--- src/rtl/fifo_wr_arbiter_pkg.sv ---
// Shared types and the circular first-one search used by the FIFO write arbiter.
// rr_pick works on a fixed MAX_REQ-wide vector so any NUM_REQ up to MAX_REQ can share it.
package fifo_arb_pkg;

  localparam int MAX_REQ = 32;
  localparam int IDX_W   = 5;

  typedef enum logic {
    IDLE  = 1'b0,
    BURST = 1'b1
  } arb_state_e;

  typedef struct packed {
    logic             found;
    logic [IDX_W-1:0] index;
  } rr_pick_t;

  // The lowest offset k from ptr wins, so the result is the first valid bit at or after ptr.
  function automatic rr_pick_t rr_pick(input logic [MAX_REQ-1:0] valid,
                                       input logic [IDX_W-1:0]   ptr,
                                       input int                 num);
    rr_pick_t res;
    int       idx;
    res = '0;
    for (int k = 0; k < MAX_REQ; k++) begin
      idx = int'(ptr) + k;
      if (idx >= num) idx = idx - num;
      if ((k < num) && !res.found && (idx < MAX_REQ) && valid[idx[IDX_W-1:0]]) begin
        res.found = 1'b1;
        res.index = IDX_W'(idx);
      end
    end
    return res;
  endfunction

endpackage

--- src/rtl/fifo_wr_arbiter_if.sv ---
// Producer handshake plus FIFO write port shared by the arbiter and its surroundings.
// master is the arbiter side; slave is the producers/FIFO side.
interface fifo_wr_arbiter_if #(
  parameter int NUM_REQ    = 4,
  parameter int DATA_WIDTH = 8,
  parameter int FIFO_DEPTH = 16
);
  localparam int GW = $clog2(NUM_REQ);
  localparam int CW = $clog2(FIFO_DEPTH) + 1;

  logic [NUM_REQ-1:0]            req_valid;
  logic [NUM_REQ*DATA_WIDTH-1:0] req_data;
  logic [NUM_REQ-1:0]            req_ready;
  logic                          fifo_full;
  logic [CW-1:0]                 fifo_count;
  logic                          fifo_wr;
  logic [DATA_WIDTH-1:0]         fifo_data;
  logic [GW-1:0]                 grant_id;

  modport master (
    input  req_valid, req_data, fifo_full, fifo_count,
    output req_ready, fifo_wr, fifo_data, grant_id
  );

  modport slave (
    output req_valid, req_data, fifo_full, fifo_count,
    input  req_ready, fifo_wr, fifo_data, grant_id
  );

endinterface

--- src/rtl/fifo_wr_arbiter_rr_priority_enc.sv ---
// Combinational circular first-one finder: first set bit of i_valid searching upward from i_ptr.
module rr_priority_enc
  import fifo_arb_pkg::*;
#(
  parameter int NUM_REQ = 4
) (
  input  logic [NUM_REQ-1:0]         i_valid,
  input  logic [$clog2(NUM_REQ)-1:0] i_ptr,
  output logic                       o_found,
  output logic [$clog2(NUM_REQ)-1:0] o_index
);

  localparam int IDW = $clog2(NUM_REQ);

  logic [MAX_REQ-1:0] w_valid_pad;
  logic [IDX_W-1:0]   w_ptr_pad;
  rr_pick_t           w_pick;

  assign w_valid_pad = MAX_REQ'(i_valid);
  assign w_ptr_pad   = IDX_W'(i_ptr);
  assign w_pick      = rr_pick(w_valid_pad, w_ptr_pad, NUM_REQ);
  assign o_found     = w_pick.found;
  assign o_index     = IDW'(w_pick.index);

endmodule

--- src/rtl/fifo_wr_arbiter.sv ---
// Round-robin write arbiter sharing one synchronous FIFO between NUM_REQ producers.
// Define ARB_BURST_EN to let a grantee keep the FIFO for up to BURST_LEN consecutive beats.
module fifo_wr_arbiter
  import fifo_arb_pkg::*;
#(
  parameter int NUM_REQ    = 4,
  parameter int DATA_WIDTH = 8,
  parameter int FIFO_DEPTH = 16,
  parameter int BURST_LEN  = 4
) (
  input logic               clk,
  input logic               rst_n,
  fifo_wr_arbiter_if.master arb_bus
);

  localparam int GW = $clog2(NUM_REQ);

  if ((NUM_REQ < 2) || (NUM_REQ > MAX_REQ) || (BURST_LEN < 1) || (FIFO_DEPTH < 2)) begin : g_bad_params
    $error("fifo_wr_arbiter: unsupported parameter set");
  end

  logic          w_rr_found;
  logic [GW-1:0] w_rr_idx;
  logic [GW-1:0] r_rr_ptr;
  logic          w_cand_ok;
  logic [GW-1:0] w_cand_idx;
  logic          w_xfer;
  logic [GW-1:0] w_ptr_inc;

  rr_priority_enc #(
    .NUM_REQ (NUM_REQ)
  ) u_rr_enc (
    .i_valid (arb_bus.req_valid),
    .i_ptr   (r_rr_ptr),
    .o_found (w_rr_found),
    .o_index (w_rr_idx)
  );

`ifdef ARB_BURST_EN
  localparam int CW  = $clog2(FIFO_DEPTH) + 1;
  localparam int BCW = $clog2(BURST_LEN + 1);

  arb_state_e     r_state;
  arb_state_e     w_state_nxt;
  logic [GW-1:0]  r_lock_id;
  logic [GW-1:0]  w_lock_nxt;
  logic [BCW-1:0] r_beat_cnt;
  logic [BCW-1:0] w_cnt_nxt;
  logic           w_fifo_filling;

  // A beat accepted at this occupancy leaves the FIFO full, so the burst must end with it.
  assign w_fifo_filling = (arb_bus.fifo_count >= CW'(FIFO_DEPTH - 1));

  always_comb begin
    w_cand_ok  = w_rr_found;
    w_cand_idx = w_rr_idx;
    if (r_state == BURST) begin
      w_cand_ok  = arb_bus.req_valid[r_lock_id];
      w_cand_idx = r_lock_id;
    end
  end

  always_comb begin
    w_state_nxt = r_state;
    w_lock_nxt  = r_lock_id;
    w_cnt_nxt   = r_beat_cnt;
    unique case (r_state)
      IDLE: begin
        if (w_xfer && (BURST_LEN > 1) && !w_fifo_filling) begin
          w_state_nxt = BURST;
          w_lock_nxt  = w_cand_idx;
          w_cnt_nxt   = BCW'(1);
        end
      end
      BURST: begin
        if (!arb_bus.fifo_full) begin
          if (!arb_bus.req_valid[r_lock_id]) begin
            w_state_nxt = IDLE;
            w_cnt_nxt   = '0;
          end else if ((r_beat_cnt == BCW'(BURST_LEN - 1)) || w_fifo_filling) begin
            w_state_nxt = IDLE;
            w_cnt_nxt   = '0;
          end else begin
            w_cnt_nxt = r_beat_cnt + BCW'(1);
          end
        end
      end
      default: begin
        w_state_nxt = IDLE;
        w_cnt_nxt   = '0;
      end
    endcase
  end

  always_ff @(posedge clk or negedge rst_n) begin
    if (!rst_n) begin
      r_state    <= IDLE;
      r_lock_id  <= '0;
      r_beat_cnt <= '0;
    end else begin
      r_state    <= w_state_nxt;
      r_lock_id  <= w_lock_nxt;
      r_beat_cnt <= w_cnt_nxt;
    end
  end
`else
  assign w_cand_ok  = w_rr_found;
  assign w_cand_idx = w_rr_idx;
`endif

  // rst_n gates the grant directly so nothing reaches the FIFO while reset is held.
  assign w_xfer    = rst_n & ~arb_bus.fifo_full & w_cand_ok;
  assign w_ptr_inc = (w_cand_idx == GW'(NUM_REQ - 1)) ? '0 : w_cand_idx + GW'(1);

  always_comb begin
    arb_bus.req_ready = '0;
    arb_bus.fifo_wr   = 1'b0;
    arb_bus.fifo_data = '0;
    arb_bus.grant_id  = '0;
    if (w_xfer) begin
      arb_bus.req_ready[w_cand_idx] = 1'b1;
      arb_bus.fifo_wr               = 1'b1;
      arb_bus.fifo_data             = arb_bus.req_data[w_cand_idx * DATA_WIDTH +: DATA_WIDTH];
      arb_bus.grant_id              = w_cand_idx;
    end
  end

  always_ff @(posedge clk or negedge rst_n) begin
    if (!rst_n) begin
      r_rr_ptr <= '0;
    end else if (w_xfer) begin
      r_rr_ptr <= w_ptr_inc;
    end
  end

endmodule

--- src/flat_wrapper.sv ---
// flat-port wrapper written by rule: the top's interface ports become plain ports
module fifo_wr_arbiter_flat import fifo_arb_pkg::*;
#(
  parameter int NUM_REQ    = 4,
  parameter int DATA_WIDTH = 8,
  parameter int FIFO_DEPTH = 16,
  parameter int BURST_LEN  = 4
)
  (clk, rst_n, arb_bus_req_valid, arb_bus_req_data, arb_bus_fifo_full, arb_bus_fifo_count, arb_bus_req_ready, arb_bus_fifo_wr, arb_bus_fifo_data, arb_bus_grant_id);
  fifo_wr_arbiter_if #(.NUM_REQ(NUM_REQ), .DATA_WIDTH(DATA_WIDTH), .FIFO_DEPTH(FIFO_DEPTH)) arb_bus_i ();
  input logic clk;
  input logic rst_n;
  input wire logic [$bits(arb_bus_i.req_valid)-1:0] arb_bus_req_valid;
  input wire logic [$bits(arb_bus_i.req_data)-1:0] arb_bus_req_data;
  input wire logic [$bits(arb_bus_i.fifo_full)-1:0] arb_bus_fifo_full;
  input wire logic [$bits(arb_bus_i.fifo_count)-1:0] arb_bus_fifo_count;
  output wire logic [$bits(arb_bus_i.req_ready)-1:0] arb_bus_req_ready;
  output wire logic [$bits(arb_bus_i.fifo_wr)-1:0] arb_bus_fifo_wr;
  output wire logic [$bits(arb_bus_i.fifo_data)-1:0] arb_bus_fifo_data;
  output wire logic [$bits(arb_bus_i.grant_id)-1:0] arb_bus_grant_id;
  assign arb_bus_i.req_valid = arb_bus_req_valid;
  assign arb_bus_i.req_data = arb_bus_req_data;
  assign arb_bus_i.fifo_full = arb_bus_fifo_full;
  assign arb_bus_i.fifo_count = arb_bus_fifo_count;
  assign arb_bus_req_ready = arb_bus_i.req_ready;
  assign arb_bus_fifo_wr = arb_bus_i.fifo_wr;
  assign arb_bus_fifo_data = arb_bus_i.fifo_data;
  assign arb_bus_grant_id = arb_bus_i.grant_id;
  fifo_wr_arbiter #(.NUM_REQ(NUM_REQ), .DATA_WIDTH(DATA_WIDTH), .FIFO_DEPTH(FIFO_DEPTH), .BURST_LEN(BURST_LEN)) u_core (.clk(clk), .rst_n(rst_n), .arb_bus(arb_bus_i));
endmodule
--- config.mk ---
export PLATFORM = asap7
export DESIGN_NAME = fifo_wr_arbiter_flat
export DESIGN_NICKNAME = d
export VERILOG_FILES = /design/src/rtl/fifo_wr_arbiter_pkg.sv /design/src/rtl/fifo_wr_arbiter_if.sv /design/src/rtl/fifo_wr_arbiter_rr_priority_enc.sv /design/src/rtl/fifo_wr_arbiter.sv /design/src/flat_wrapper.sv
export SDC_FILE = /design/constraint.sdc
export NUM_CORES = 1
export LEC_CHECK = 0
export ABC_AREA = 1
export BUFFER_PORTS_ARGS = -buffer_cell BUFx4_ASAP7_75t_R
export CORE_MARGIN = 3
export CORE_UTILIZATION = 50
export CORNER = TC
export CTS_BUF_LIST = BUFx8_ASAP7_75t_R
export DETAILED_ROUTE_END_ITERATION = 12
export PLACE_DENSITY = 0.86
export SETUP_SLACK_MARGIN = 30.0
export SKIP_LAST_GASP = 1
export SLEW_MARGIN = 20
export SYNTH_ARGS = -nofsm -noshare
export SYNTH_HDL_FRONTEND = slang
export SYNTH_SLANG_ARGS = --single-unit
--- constraint.sdc ---
# times in ps, capacitances in fF
create_clock -name clk -period 420 [get_ports clk]
set_input_delay 84 -clock clk [delete_from_list [all_inputs] [get_ports clk]]
set_output_delay 84 -clock clk [all_outputs]
set_load 3 [all_outputs]
======== Word-level counts from Yosys, hierarchy flattened ========
Cells that the tools add are included.
word-level totals
  output and inout port bits .............. 15
  flip-flop bits (word level) ............. 2
  bits of input ports ..................... 44
cells by class
  shifts and indexed selects .............. 1
  bitwise gates (word level) .............. 3
  muxes and demuxes ....................... 23
  eq/ne operators ......................... 1
  $lt $le $gt $ge ......................... 14
  $add $sub $neg .......................... 8
  reductions and logical operators ........ 11
operator list
  cell                                                          number
  less-than comparator 32 x 7 -> 1 bit (second input constant)  4
  2-to-1 mux 32 bit                                             4
  variable part select 32 x 6 -> 8 bit                          1
  less-than comparator 5 x 6 -> 1 bit (second input constant)   4
  2-to-1 mux 6 bit                                              4
  binary-select mux 1 bit (select 5 bit)                        4
  subtractor 3 x 3 -> 4 bit (second input constant)             3
  >= comparator 3 bit (second input constant)                   3
  logical AND 1 bit                                             8
  2-to-1 mux 8 bit                                              1
  adder 2 x 2 -> 3 bit (second input constant)                  2
  2-to-1 mux 1 bit                                              6
  2-to-1 mux 2 bit                                              2
  2-to-1 mux 4 bit                                              1
  subtractor 2 x 3 -> 4 bit (second input constant)             1
  adder 2 x 1 -> 3 bit (second input constant)                  1
  >= comparator 2 x 3 -> 1 bit (second input constant)          1
  logical NOT 1 bit                                             3
  less-than comparator 2 x 3 -> 1 bit (second input constant)   1
  adder 2 x 1 -> 2 bit (second input constant)                  1
  AND 1 bit                                                     2
  demux 1 bit (select 2 bit)                                    1
  equality test 2 bit (second input constant)                   1
  >= comparator 2 x 1 -> 1 bit (second input constant)          1
  inverter 1 bit                                                1

======== Depth between registers and ports, before layout ========
Gate-level depths: netlist (run 1).
  word-level depth ........................ 23
  gate-level depth with buffers ........... 13

======== Modules after synthesis ========
Synthesis (run 1) repeated with hierarchy kept, for this count alone.
unflattened totals
  cell total of the unflattened synthesis .. 149
  area, all modules ....................... 14.784 µm²
by module, submodules not included
  module           seq. area each (µm²)  area an instance (µm²)  cells an instance  times used
  fifo_wr_arbiter  0.758                 10.016                  103                1
  rr_priority_enc  0.000                 4.768                   46                 1

======== Worst setup path before layout (run 1) ========
Ideal clock, no wire load.
  path type ............................... reg-to-output
  from .................................... register u_core.r_rr_ptr[0]
  to ...................................... output arb_bus_fifo_data[0]
  path slack .............................. 26.4 ps
  arrival time ............................ 309.6 ps
  cell stages (with the launch flop) ...... 13
  data required time ...................... 336.0 ps
  cell sequence ........................... DFFASRHQNx1 > BUFx12f > BUFx12f > NOR2x1 > OAI21x1 > AND2x4 > NOR2x1 > INVx2 > NAND2x2 > BUFx5 > AOI21x1 > OAI21x1 > OAI21x1
on the way
  longest elaborated chain between the ends .. 20
RTL lines
  what                                                                                           RTL line                                        RTL
  from (decl)                                                                                    fifo_wr_arbiter.sv:24                           logic [GW-1:0] r_rr_ptr;
  from (signal assigned)                                                                         fifo_wr_arbiter.sv:132                          r_rr_ptr <= w_ptr_inc;
  parallel branches: the longest is 17 deep, another holds less-than comparator 32 x 7 -> 1 bit  --
  2-to-1 mux 6 bit (*)                                                                           fifo_wr_arbiter_pkg.sv:28                       if ((k < num) && !res.found && (idx < MAX_REQ) && valid[idx[IDX_W-1:0]]) begin
  variable part select 32 x 6 -> 8 bit / AND 1 bit (equally long branches)                       fifo_wr_arbiter.sv:123, fifo_wr_arbiter.sv:112
  2-to-1 mux 8 bit (*)                                                                           fifo_wr_arbiter.sv:120                          if (w_xfer) begin
  to (decl)                                                                                      flat_wrapper.sv:19                              output wire logic [$bits(arb_bus_i.fifo_data)-1:0] arb_bus_fifo_data;
Every way passes the cells marked *. The select of a mux whose other input is x is not followed.

======== Worst setup path after layout (run 1) ========
  from .................................... register u_core.r_rr_ptr[0]
  to ...................................... output arb_bus_req_ready[3]
on the way
  longest elaborated chain between the ends .. 23
RTL lines
  what                                                                                                              RTL line                   RTL
  parallel branches: the longest is 17 deep, another holds less-than comparator 32 x 7 -> 1 bit                     --
  2-to-1 mux 6 bit (*)                                                                                              fifo_wr_arbiter_pkg.sv:28
  less-than comparator 2 x 3 -> 1 bit (implied by the code) / >= comparator 2 x 1 -> 1 bit (equally long branches)  fifo_wr_arbiter.sv:121     arb_bus.req_ready[w_cand_idx] = 1'b1;
  logical AND 1 bit (implied by the code)                                                                           fifo_wr_arbiter.sv:121
  2-to-1 mux 1 bit (implied by the code)                                                                            fifo_wr_arbiter.sv:121
  demux 1 bit (select 2 bit)                                                                                        fifo_wr_arbiter.sv:121
  2-to-1 mux 4 bit (*)                                                                                              fifo_wr_arbiter.sv:120
  to (decl)                                                                                                         flat_wrapper.sv:17         output wire logic [$bits(arb_bus_i.req_ready)-1:0] arb_bus_req_ready;
Marks and branches as above.

==> impl_metrics.yaml, run 1 <==
logic_synthesis:
  synthTopCellsByArea: "AOI21x1, OAI21x1, INVx1"
  synth_cells: 174
  ys.flop_type: "DFFASRHQNx1"
  syn_avg_cell_area_sq_um: 0.104
  post-synth-top-count-cell: "INVx1"
  synth_cell_types: 26
  netlist_area_sq_um: 18.2
  yosysTopAreaCell: "AOI21x1"
  synthTopCellsByCount: "INVx1, AOI21x1, OAI21x1"
  ys_warn_count: 1
  yosysTopAreaCellShare_pct: 23.1
  ys_seq_area_share_pct: 4.18
  async_flop_share_pct: 100
  ys_ff_latch: 2
job:
  drv_cap: 0
sta:
  fin_skew_ps: 0.278
  grt_setup_unrepaired: "yes"
  fin_hold_ws_ps: 39.6
  hold_viol: 0
  max_freq_ghz: 2.25
  max-slew-margin-rel_pct: 81.9
  min_period_over_period_pct: 106
  layout_setup_ws_ps: -23.7
  setup_viol: 13
  worstMarginPinSlew_ps: 57.8
  post-route-min-period_ps: 444
  finalMaxSlewViolations: 0
cts:
  ctsHoldBuffers: 0
  cts.sinks: 2
  clk_pin_slew_ps: 8
  cts_tree: "built"
  clock_latency_ps: 40
  h-tree-depth: 1
  root_buffer: "BUFx8"
  cts_inserted_buffers: 3
  clockBufferDepth: 2
route:
  detail_route.vias_per_cell: 5.90
  wl_m2_um: 199
  post-route-drc-count: 0
  dr_wl_m3_um: 296
  detail_route.wl_per_cell_um: 2.09
  wl_m4_um: 74
  routed_wl_um: 624
  first_pass_iters: 2
  drt_iter0_drc: 17
  vias: 1758
  ant_nets: 0
setup_path:
  critPathLaunchType: "register"
  path_cells: "BUFx6f -> BUFx12f -> NOR2x2 -> NOR2x2 -> NAND2x2 -> INVx2 -> OAI21x1 -> BUFx6f -> NAND2x2 -> NOR2x2 -> INVx3 -> NOR2x1 -> BUFx6f"
  crit_type: "register to output port"
  path_max_fanout: 6
  worst_setup_path_end_kind: "output port"
  worstPathRequired_ps: 336
  max_stage_delay_ps: 58
  cp_slowest_cell: "DFFASRHQNx1"
  crit_arrival_ps: 360
floorplanning:
  core_area_sq_um: 34.0
  initial_core_util_pct: 53.4
  die_y_um: 12.0
  io_pins: 59
  die_area_sq_um: 145
  die_x_um: 12.0
  num_rows: 21
global_route:
  grt_pass1_vias: 1791
  grt_overflow_total: 0
  grt_use_total_pct: 5.01
  grt_pass1_wl_um: 946
  grt_max_degree: 14
cells_and_area:
  area_growth_pct: 60.7
  nets: 302
  antennaDiodeCount: 0
  largest_register: "u_core.r_rr_ptr"
  largest_reg_flops: 2
  top_regs: "u_core.r_rr_ptr x2"
  layout-drive-gt1-share_pct: 49.6
place:
  dp_hpwl_um: 431
  gp_congestion: 0.500
  port_buffers: 53
status:
  run_status: "finished with violations"
  failed_checks: "negative setup slack"
power_and_ir_drop:
  ir_drop_mv: 6.53
  finalPower_uw: 594
  pwr_density_cell_nw_per_um2: 20400
  p_leak_uw: 0.0298
hold_path:
  hold_class: "input pin to async pin"
## logic make-up (layout without fill, tap and decap cells)
logic type,Yosys count,in the layout,synth area share (%)
AOI/OAI and AO/OA,69,69,44.3
xor gates and xnor gates,2,2,1.85
buffers and inverters,53,134,20.2
DFF,2,2,4.18
other,1,2,0.241
and+or+nand+nor,47,47,29.3
## cell type report
| cell class | count | area [sq um] |
|---|---|---|
| clock buffer | 3 | 0.525 |
| fill | 119 | 4.81 |
| inverter | 43 | 2.07 |
| multi-input combinational | 118 | 14.1 |
| sequential | 2 | 0.758 |
| tap | 42 | 1.22 |
| tie | 2 | 0.0875 |
| timing repair buffer | 88 | 10.4 |
## power breakdown
group,total (uW),internal (uW),switching (uW)
sequential,13.3,9.98,3.32
combinational,553,260,293
clock,27.9,23.9,3.98
total,594,294,300
## metrics by stage
stage               cells  instance area, sq um  utilization, %  worst slack, ps  setup TNS, ps
finish                298                  29.2            85.8            -23.7           -270
global placement      275                  24.9            73.4            -6.19          -12.8
global route          298                  29.2            85.8            -32.6           -388
detailed placement    275                  24.9            73.4            -9.27          -39.3
floorplan             175                  18.2               -             30.5              0
CTS                   294                  28.5            84.0            -15.6           -159
## cell usage in the layout (no fill, tap or decap), types with 3 or more instances in the layout
master	netlist	routed
AND2x4	1	3
BUFx4	0	39
BUFx3	2	15
NOR2x1	12	8
INVx1	37	37
NAND2x1	6	6
NOR2x2	7	11
AOI21x1	36	36
INVx2	4	3
BUFx8	1	3
OAI21x1	32	32
BUFx6f	2	30
NAND2x2	9	9
AND2x2	7	4
## path summary, 6_finish.rpt
check	startpoint	to	slack, ps	depth (start not counted)
setup / recovery	u_core.r_rr_ptr[0]	arb_bus_req_ready[3]	-24	13
min in group clk	u_core.r_rr_ptr[0]	u_core.r_rr_ptr[0]	105	3
max in group asynchronous	rst_n	u_core.r_rr_ptr[0]	368	1
hold reg to reg	u_core.r_rr_ptr[0]	u_core.r_rr_ptr[0]	105	3
hold / removal	rst_n	u_core.r_rr_ptr[1]	40	1
setup reg to reg	u_core.r_rr_ptr[0]	u_core.r_rr_ptr[0]	84	13
## repair_timing
item / 4_1_cts / 5_1_grt
gates cloned: 3 / 0
pin swaps: 27 / 10
setup buffers: 13 / 4
resized for setup: 45 / 7
setup endpoints to repair: 15 / 15
## critical path: cells and delay by family (launching register included)
family / cells / cell delay (ps)
flip-flops: 1 / 58
buffers and inverters: 6 / 125
AO/OA/AOI/OAI: 1 / 30
AND/OR/NAND/NOR: 6 / 97
## per-layer routing
layer,share of wire [%],track usage [%]
M7,0,0
M6,0,0
M5,8.5,2.50
M4,12,2.97
M3,47,9.81
M2,32,9.24
(Power assumes the default switching activity.)
==> inputs of run 2 (changes only) <==
--- a/config.mk
+++ b/config.mk
@@ -14,7 +14,6 @@
 export DETAILED_ROUTE_END_ITERATION = 12
 export PLACE_DENSITY = 0.86
 export SETUP_SLACK_MARGIN = 30.0
-export SKIP_LAST_GASP = 1
 export SLEW_MARGIN = 20
 export SYNTH_ARGS = -nofsm -noshare
 export SYNTH_HDL_FRONTEND = slang
==> constraint.sdc (replaced) <==
# times in ps, capacitances in fF
create_clock -name clk -period 435 [get_ports clk]
set_input_delay 87 -clock clk [delete_from_list [all_inputs] [get_ports clk]]
set_output_delay 87 -clock clk [all_outputs]
set_load 3 [all_outputs]
==> run 2 against run 1 <==
Effect of this change:
- the run still ends with negative setup slack unresolved
- sequential power is 3% lower
- clock power decreased by 4%
- hold slack better by 3.5 ps
- count of clock-buffer cells in the layout is the same
- core utilization increased by 3.1 points
- global-route usage rose by 0.68 points
- combinational power up 0.7%
- largest cell class unchanged
- largest power group unchanged
- highest routed layer unchanged
==> impl_metrics.yaml, run 2 (synthesis results as in run 1) <==
sta:
  grt_setup_unrepaired: "yes"
  setup_viol: 14
  fin_skew_ps: 0.477
  finalMaxSlewViolations: 0
  min_period_over_period_pct: 107
  hold_viol: 0
  max-slew-margin-rel_pct: 80.4
  fin_hold_ws_ps: 43.1
  post-route-min-period_ps: 465
  worstMarginPinSlew_ps: 62.7
  max_freq_ghz: 2.15
  layout_setup_ws_ps: -30.1
cells_and_area:
  layout-drive-gt1-share_pct: 51.9
  largest_reg_flops: 2
  antennaDiodeCount: 0
  area_growth_pct: 66.5
  final_cell_mix: "BUFx4, INVx1, AOI21x1"
  nets: 312
  largest_register: "u_core.r_rr_ptr"
  final_core_util_pct: 88.9
  final_common_cell: "BUFx4"
  top_regs: "u_core.r_rr_ptr x2"
  instances_no_fill: 308
floorplanning:
  io_pins: 59
  core_area_sq_um: 34.0
  initial_core_util_pct: 53.4
  die_x_um: 12.0
  die_area_sq_um: 145
  die_y_um: 12.0
  num_rows: 21
setup_path:
  path_cells: "BUFx6f -> BUFx6f -> NOR2x1 -> OAI21x1 -> AND2x4 -> NOR2x2 -> NAND2x1 -> BUFx3 -> AOI21x1 -> BUFx6f -> BUFx3 -> OAI21x1 -> OAI21x1 -> BUFx6f"
  crit_top_cell: "BUFx6f"
  max_stage_delay_ps: 63
  worstPathRequired_ps: 348
  path_max_fanout: 6
  cp_num_buf_inv: 6
  crit_type: "register to output port"
  cp_slowest_cell: "DFFASRHQNx1"
  critPathLaunchType: "register"
  path_delay_family: "buffers and inverters"
  crit_arrival_ps: 378
  worst_setup_path_end_kind: "output port"
power_and_ir_drop:
  clockPowerShare_pct: 4.5
  ir_drop_mv: 5.86
  power.internal_uw: 290
  switchingPower_uw: 307
  p_leak_uw: 0.0319
  power_frac_comb_pct: 93.3
  pwr_density_cell_nw_per_um2: 19700
  p_seq_share_pct: 2.2
  switching_share_pct: 51.4
  finalPower_uw: 596
route:
  routed_wl_um: 762
  vias: 1960
  ant_nets: 0
  post-route-drc-count: 0
  drt_iter0_drc: 34
  detail_route.wl_per_cell_um: 2.47
  detail_route.vias_per_cell: 6.36
  first_pass_iters: 2
status:
  run_status: "finished with violations"
  failed_checks: "negative setup slack"
global_route:
  grt_max_degree: 17
  grt_use_total_pct: 5.69
  grt_pass1_wl_mm: 1.05
  grt_pass1_vias: 1955
  grt_overflow_total: 0
place:
  gp_congestion: 0.487
  port_buffers: 53
  dp_hpwl_um: 423
  dp_cells: 273
  dp_slack_ps: -8.53
hold_path:
  hold_class: "input pin to async pin"
cts:
  root_buffer: "BUFx8"
  ctsHoldBuffers: 0
  cts_tree: "built"
  clk_pin_slew_ps: 8
  cts.sinks: 2
  clockBufferDepth: 2
  cts_inserted_buffers: 3
  h-tree-depth: 1
  clock_latency_ps: 40
job:
  drv_cap: 0
-- run 2: cell types whose count changed in the layout (fill, tap and decap cells not counted), sizes merged --
cell | previous run | this run
AND2 | 8 | 9
BUF | 91 | 100
-- run 2: per-stage QoR --
| stage | cell area, sq um | setup TNS [ps] |
|---|---|---|
| detailed placement | 24.7 | -54.6 |
| floorplan | 18.2 | 0 |
| global route | 30.2 | -424 |
| finish | 30.2 | -326 |
| global placement | 24.7 | -32.8 |
| CTS | 28.9 | -137 |
-- run 2: per-layer routing --
metal	global-route usage (%)	vias to the layer above	share of wire, %	routed length, um
M1	-	723	-	-
M2	8.91	1012	28	216
M3	11.9	182	49	374
M4	4.24	43	16	120
M5	2.80	0	6.6	50
M6	0	0	0	0
M7	0	-	0	0
-- run 2: layout make-up --
cell class                 instances  area [sq um]
clock buffer                       3         0.525
inverter                          43          2.04
timing repair buffer              97          11.3
multi-input combinational        119          14.3
tap                               42          1.22
fill                             113          3.76
tie                                2        0.0875
sequential                         2         0.758
-- run 2: final timing paths --
kind / start / end / slack, ps / depth (start not counted)
min in group clk: u_core.r_rr_ptr[1] / u_core.r_rr_ptr[1] / 141 / 5
max in group asynchronous: rst_n / u_core.r_rr_ptr[1] / 380 / 1
worst max-delay path: u_core.r_rr_ptr[0] / arb_bus_fifo_data[6] / -30 / 14
worst min register to register: u_core.r_rr_ptr[1] / u_core.r_rr_ptr[1] / 141 / 5
worst max register to register: u_core.r_rr_ptr[0] / u_core.r_rr_ptr[1] / 77 / 14
worst min-delay path: rst_n / u_core.r_rr_ptr[0] / 43 / 1
-- run 2: what timing repair did --
item,CTS,global route
gates resized for setup,47,10
endpoints found under the hold margin,0,0
gates cloned,2,0
pin swaps,21,10
setup buffers,22,8
endpoints found under the setup margin,15,15
-- run 2: power groups by stage --
| stage | clock network, uW | registers (uW) | logic (uW) |
|---|---|---|---|
| 2_1_floorplan | 0 | 13.5 | 348 |
| 3_3_place_gp | 0 | 13.1 | 392 |
| 3_5_place_dp | 0 | 13.1 | 394 |
| 4_1_cts | 27.3 | 12.5 | 505 |
| 5_1_grt | 27.4 | 13.0 | 571 |
| 6_report | 26.8 | 12.9 | 557 |
==> inputs of run 3 (changes only) <==
--- a/config.mk
+++ b/config.mk
@@ -8,11 +8,11 @@
 export ABC_AREA = 1
 export BUFFER_PORTS_ARGS = -buffer_cell BUFx4_ASAP7_75t_R
 export CORE_MARGIN = 3
-export CORE_UTILIZATION = 50
+export CORE_UTILIZATION = 46
 export CORNER = TC
 export CTS_BUF_LIST = BUFx8_ASAP7_75t_R
 export DETAILED_ROUTE_END_ITERATION = 12
-export PLACE_DENSITY = 0.86
+export PLACE_DENSITY = 0.84
 export SETUP_SLACK_MARGIN = 30.0
 export SLEW_MARGIN = 20
 export SYNTH_ARGS = -nofsm -noshare
==> constraint.sdc (replaced) <==
# times in ps, capacitances in fF
create_clock -name clk -period 410 [get_ports clk]
set_input_delay 82 -clock clk [delete_from_list [all_inputs] [get_ports clk]]
set_output_delay 82 -clock clk [all_outputs]
set_load 3 [all_outputs]
==> run 3 against run 2 <==
Effect of this change:
- the run still ends with negative setup slack unresolved
- die area increased by 4.3%
- first-iteration DRC count decreased by 21%
- non-clock buffer count decreased by 4
- clock power increased by 8.2%
- via count decreased by 13%
- combinational power decreased by 3%
- global-route usage decreased by 1.1 points
- cell area decreased by 3.2%
- core utilization decreased by 9.6 points
- flip-flop and latch count unchanged
- highest routed layer unchanged
==> impl_metrics.yaml, run 3 (synthesis results as in run 1) <==
floorplanning:
  die_x_um: 12.3
  io_pins: 59
  die_y_um: 12.3
  num_rows: 22
  die_area_sq_um: 151
  initial_core_util_pct: 49.2
  core_area_sq_um: 36.9
cts:
  root_buffer: "BUFx8"
  clk_pin_slew_ps: 8
  h-tree-depth: 1
  cts_tree: "built"
  clockBufferDepth: 2
  cts_inserted_buffers: 3
  cts.sinks: 2
  clock_latency_ps: 40
  ctsHoldBuffers: 0
route:
  vias: 1709
  ant_nets: 0
  routed_wl_um: 581
  first_pass_iters: 2
  detail_route.vias_per_cell: 5.60
  drt_iter0_drc: 27
  wl_m2_um: 191
  dr_wl_m3_um: 268
  post-route-drc-count: 0
  detail_route.wl_per_cell_um: 1.90
  wl_m4_um: 67
  top_layer_used: "M5"
sta:
  setup_tns_ps: -355
  max_freq_ghz: 2.26
  layout_setup_ws_ps: -32.9
  setup_viol: 13
  worstMarginPinSlew_ps: 61.4
  fin_skew_ps: 0.521
  hold_viol: 0
  grt_setup_unrepaired: "yes"
  finalMaxSlewViolations: 0
  post-route-min-period_ps: 443
  fin_hold_ws_ps: 37.2
  min_period_over_period_pct: 108
  max-slew-margin-rel_pct: 80.8
cells_and_area:
  layout-drive-gt1-share_pct: 50.2
  area_growth_pct: 61.2
  largest_register: "u_core.r_rr_ptr"
  final_core_util_pct: 79.3
  antennaDiodeCount: 0
  top_regs: "u_core.r_rr_ptr x2"
  final_cell_mix: "BUFx4, INVx1, AOI21x1"
  largest_reg_flops: 2
  final_common_cell: "BUFx4"
  nets: 307
setup_path:
  crit_arrival_ps: 361
  cp_num_buf_inv: 6
  max_stage_delay_ps: 69
  worst_setup_path_end_kind: "output port"
  worstPathRequired_ps: 328
  path_cells: "BUFx6f -> BUFx6f -> NOR2x2 -> NOR2x2 -> NAND2x2 -> INVx2 -> OAI21x1 -> BUFx6f -> NAND2x2 -> NOR2x2 -> INVx3 -> NOR2x1 -> BUFx6f"
  crit_type: "register to output port"
  cp_slowest_cell: "DFFASRHQNx1"
  critPathLaunchType: "register"
  path_max_fanout: 6
  crit_top_cell: "BUFx6f"
  path_delay_family: "buffers and inverters"
power_and_ir_drop:
  ir_drop_mv: 6.87
  p_leak_uw: 0.0297
  pwr_density_cell_nw_per_um2: 20000
job:
  drv_cap: 0
status:
  failed_checks: "negative setup slack"
  run_status: "finished with violations"
global_route:
  grt_overflow_total: 0
  grt_max_degree: 10
  grt_pass1_vias: 1716
  grt_use_total_pct: 4.62
  grt_pass1_wl_um: 881
place:
  dp_slack_ps: -12.4
  gp_congestion: 0.507
  port_buffers: 53
  dp_hpwl_um: 449
hold_path:
  hold_class: "input pin to async pin"
run 3: path summary, 6_finish.rpt:
kind / depth (start not counted) / end / slack, ps / from
max: 13 / arb_bus_req_ready[3] / -33 / u_core.r_rr_ptr[0]
min: 1 / u_core.r_rr_ptr[0] / 37 / rst_n
max reg2reg: 14 / u_core.r_rr_ptr[1] / 55 / u_core.r_rr_ptr[0]
min reg2reg: 4 / u_core.r_rr_ptr[1] / 122 / u_core.r_rr_ptr[1]
max in group asynchronous: 1 / u_core.r_rr_ptr[1] / 360 / rst_n
min in group clk: 4 / u_core.r_rr_ptr[1] / 122 / u_core.r_rr_ptr[1]
run 3: final cells by class:
| class | instances | area [sq um] |
|---|---|---|
| Sequential cell | 2 | 0.758 |
| Clock buffer | 3 | 0.525 |
| Multi-Input combinational cell | 118 | 13.9 |
| Fill cell | 162 | 7.63 |
| Tie cell | 2 | 0.0875 |
| Inverter | 43 | 2.06 |
| Tap cell | 44 | 1.28 |
| Timing Repair Buffer | 93 | 10.6 |
run 3: layer usage:
metal / global-route usage (%) / vias to the layer above
M4: 2.22 / 32
M5: 2.69 / 0
M6: 0 / 0
M7: 0 / -
M2: 8.71 / 872
M1: - / 711
M3: 8.98 / 94
run 3: timing repair:
item | CTS | global route
gates cloned | 5 | 1
gates resized for setup | 46 | 2
pin swaps | 23 | 6
endpoints found under the setup margin | 15 | 15
setup buffers | 11 | 4
run 3: per-stage QoR:
step           instance area [sq um]  cells  power (uW)
6_report                        29.3    305         587
3_5_place_dp                    25.7    281         480
2_1_floorplan                   18.3    175         388
4_1_cts                         28.8    300         577
5_1_grt                         29.3    305         608
3_3_place_gp                    25.7    281         476
run 3: report_power, final:
| group | switching (uW) | internal, uW | leakage (uW) |
|---|---|---|---|
| Clock | 4.48 | 24.5 | 0.000716 |
| Combinational | 290 | 253 | 0.0286 |
| Sequential | 4.60 | 10.2 | 0.000355 |
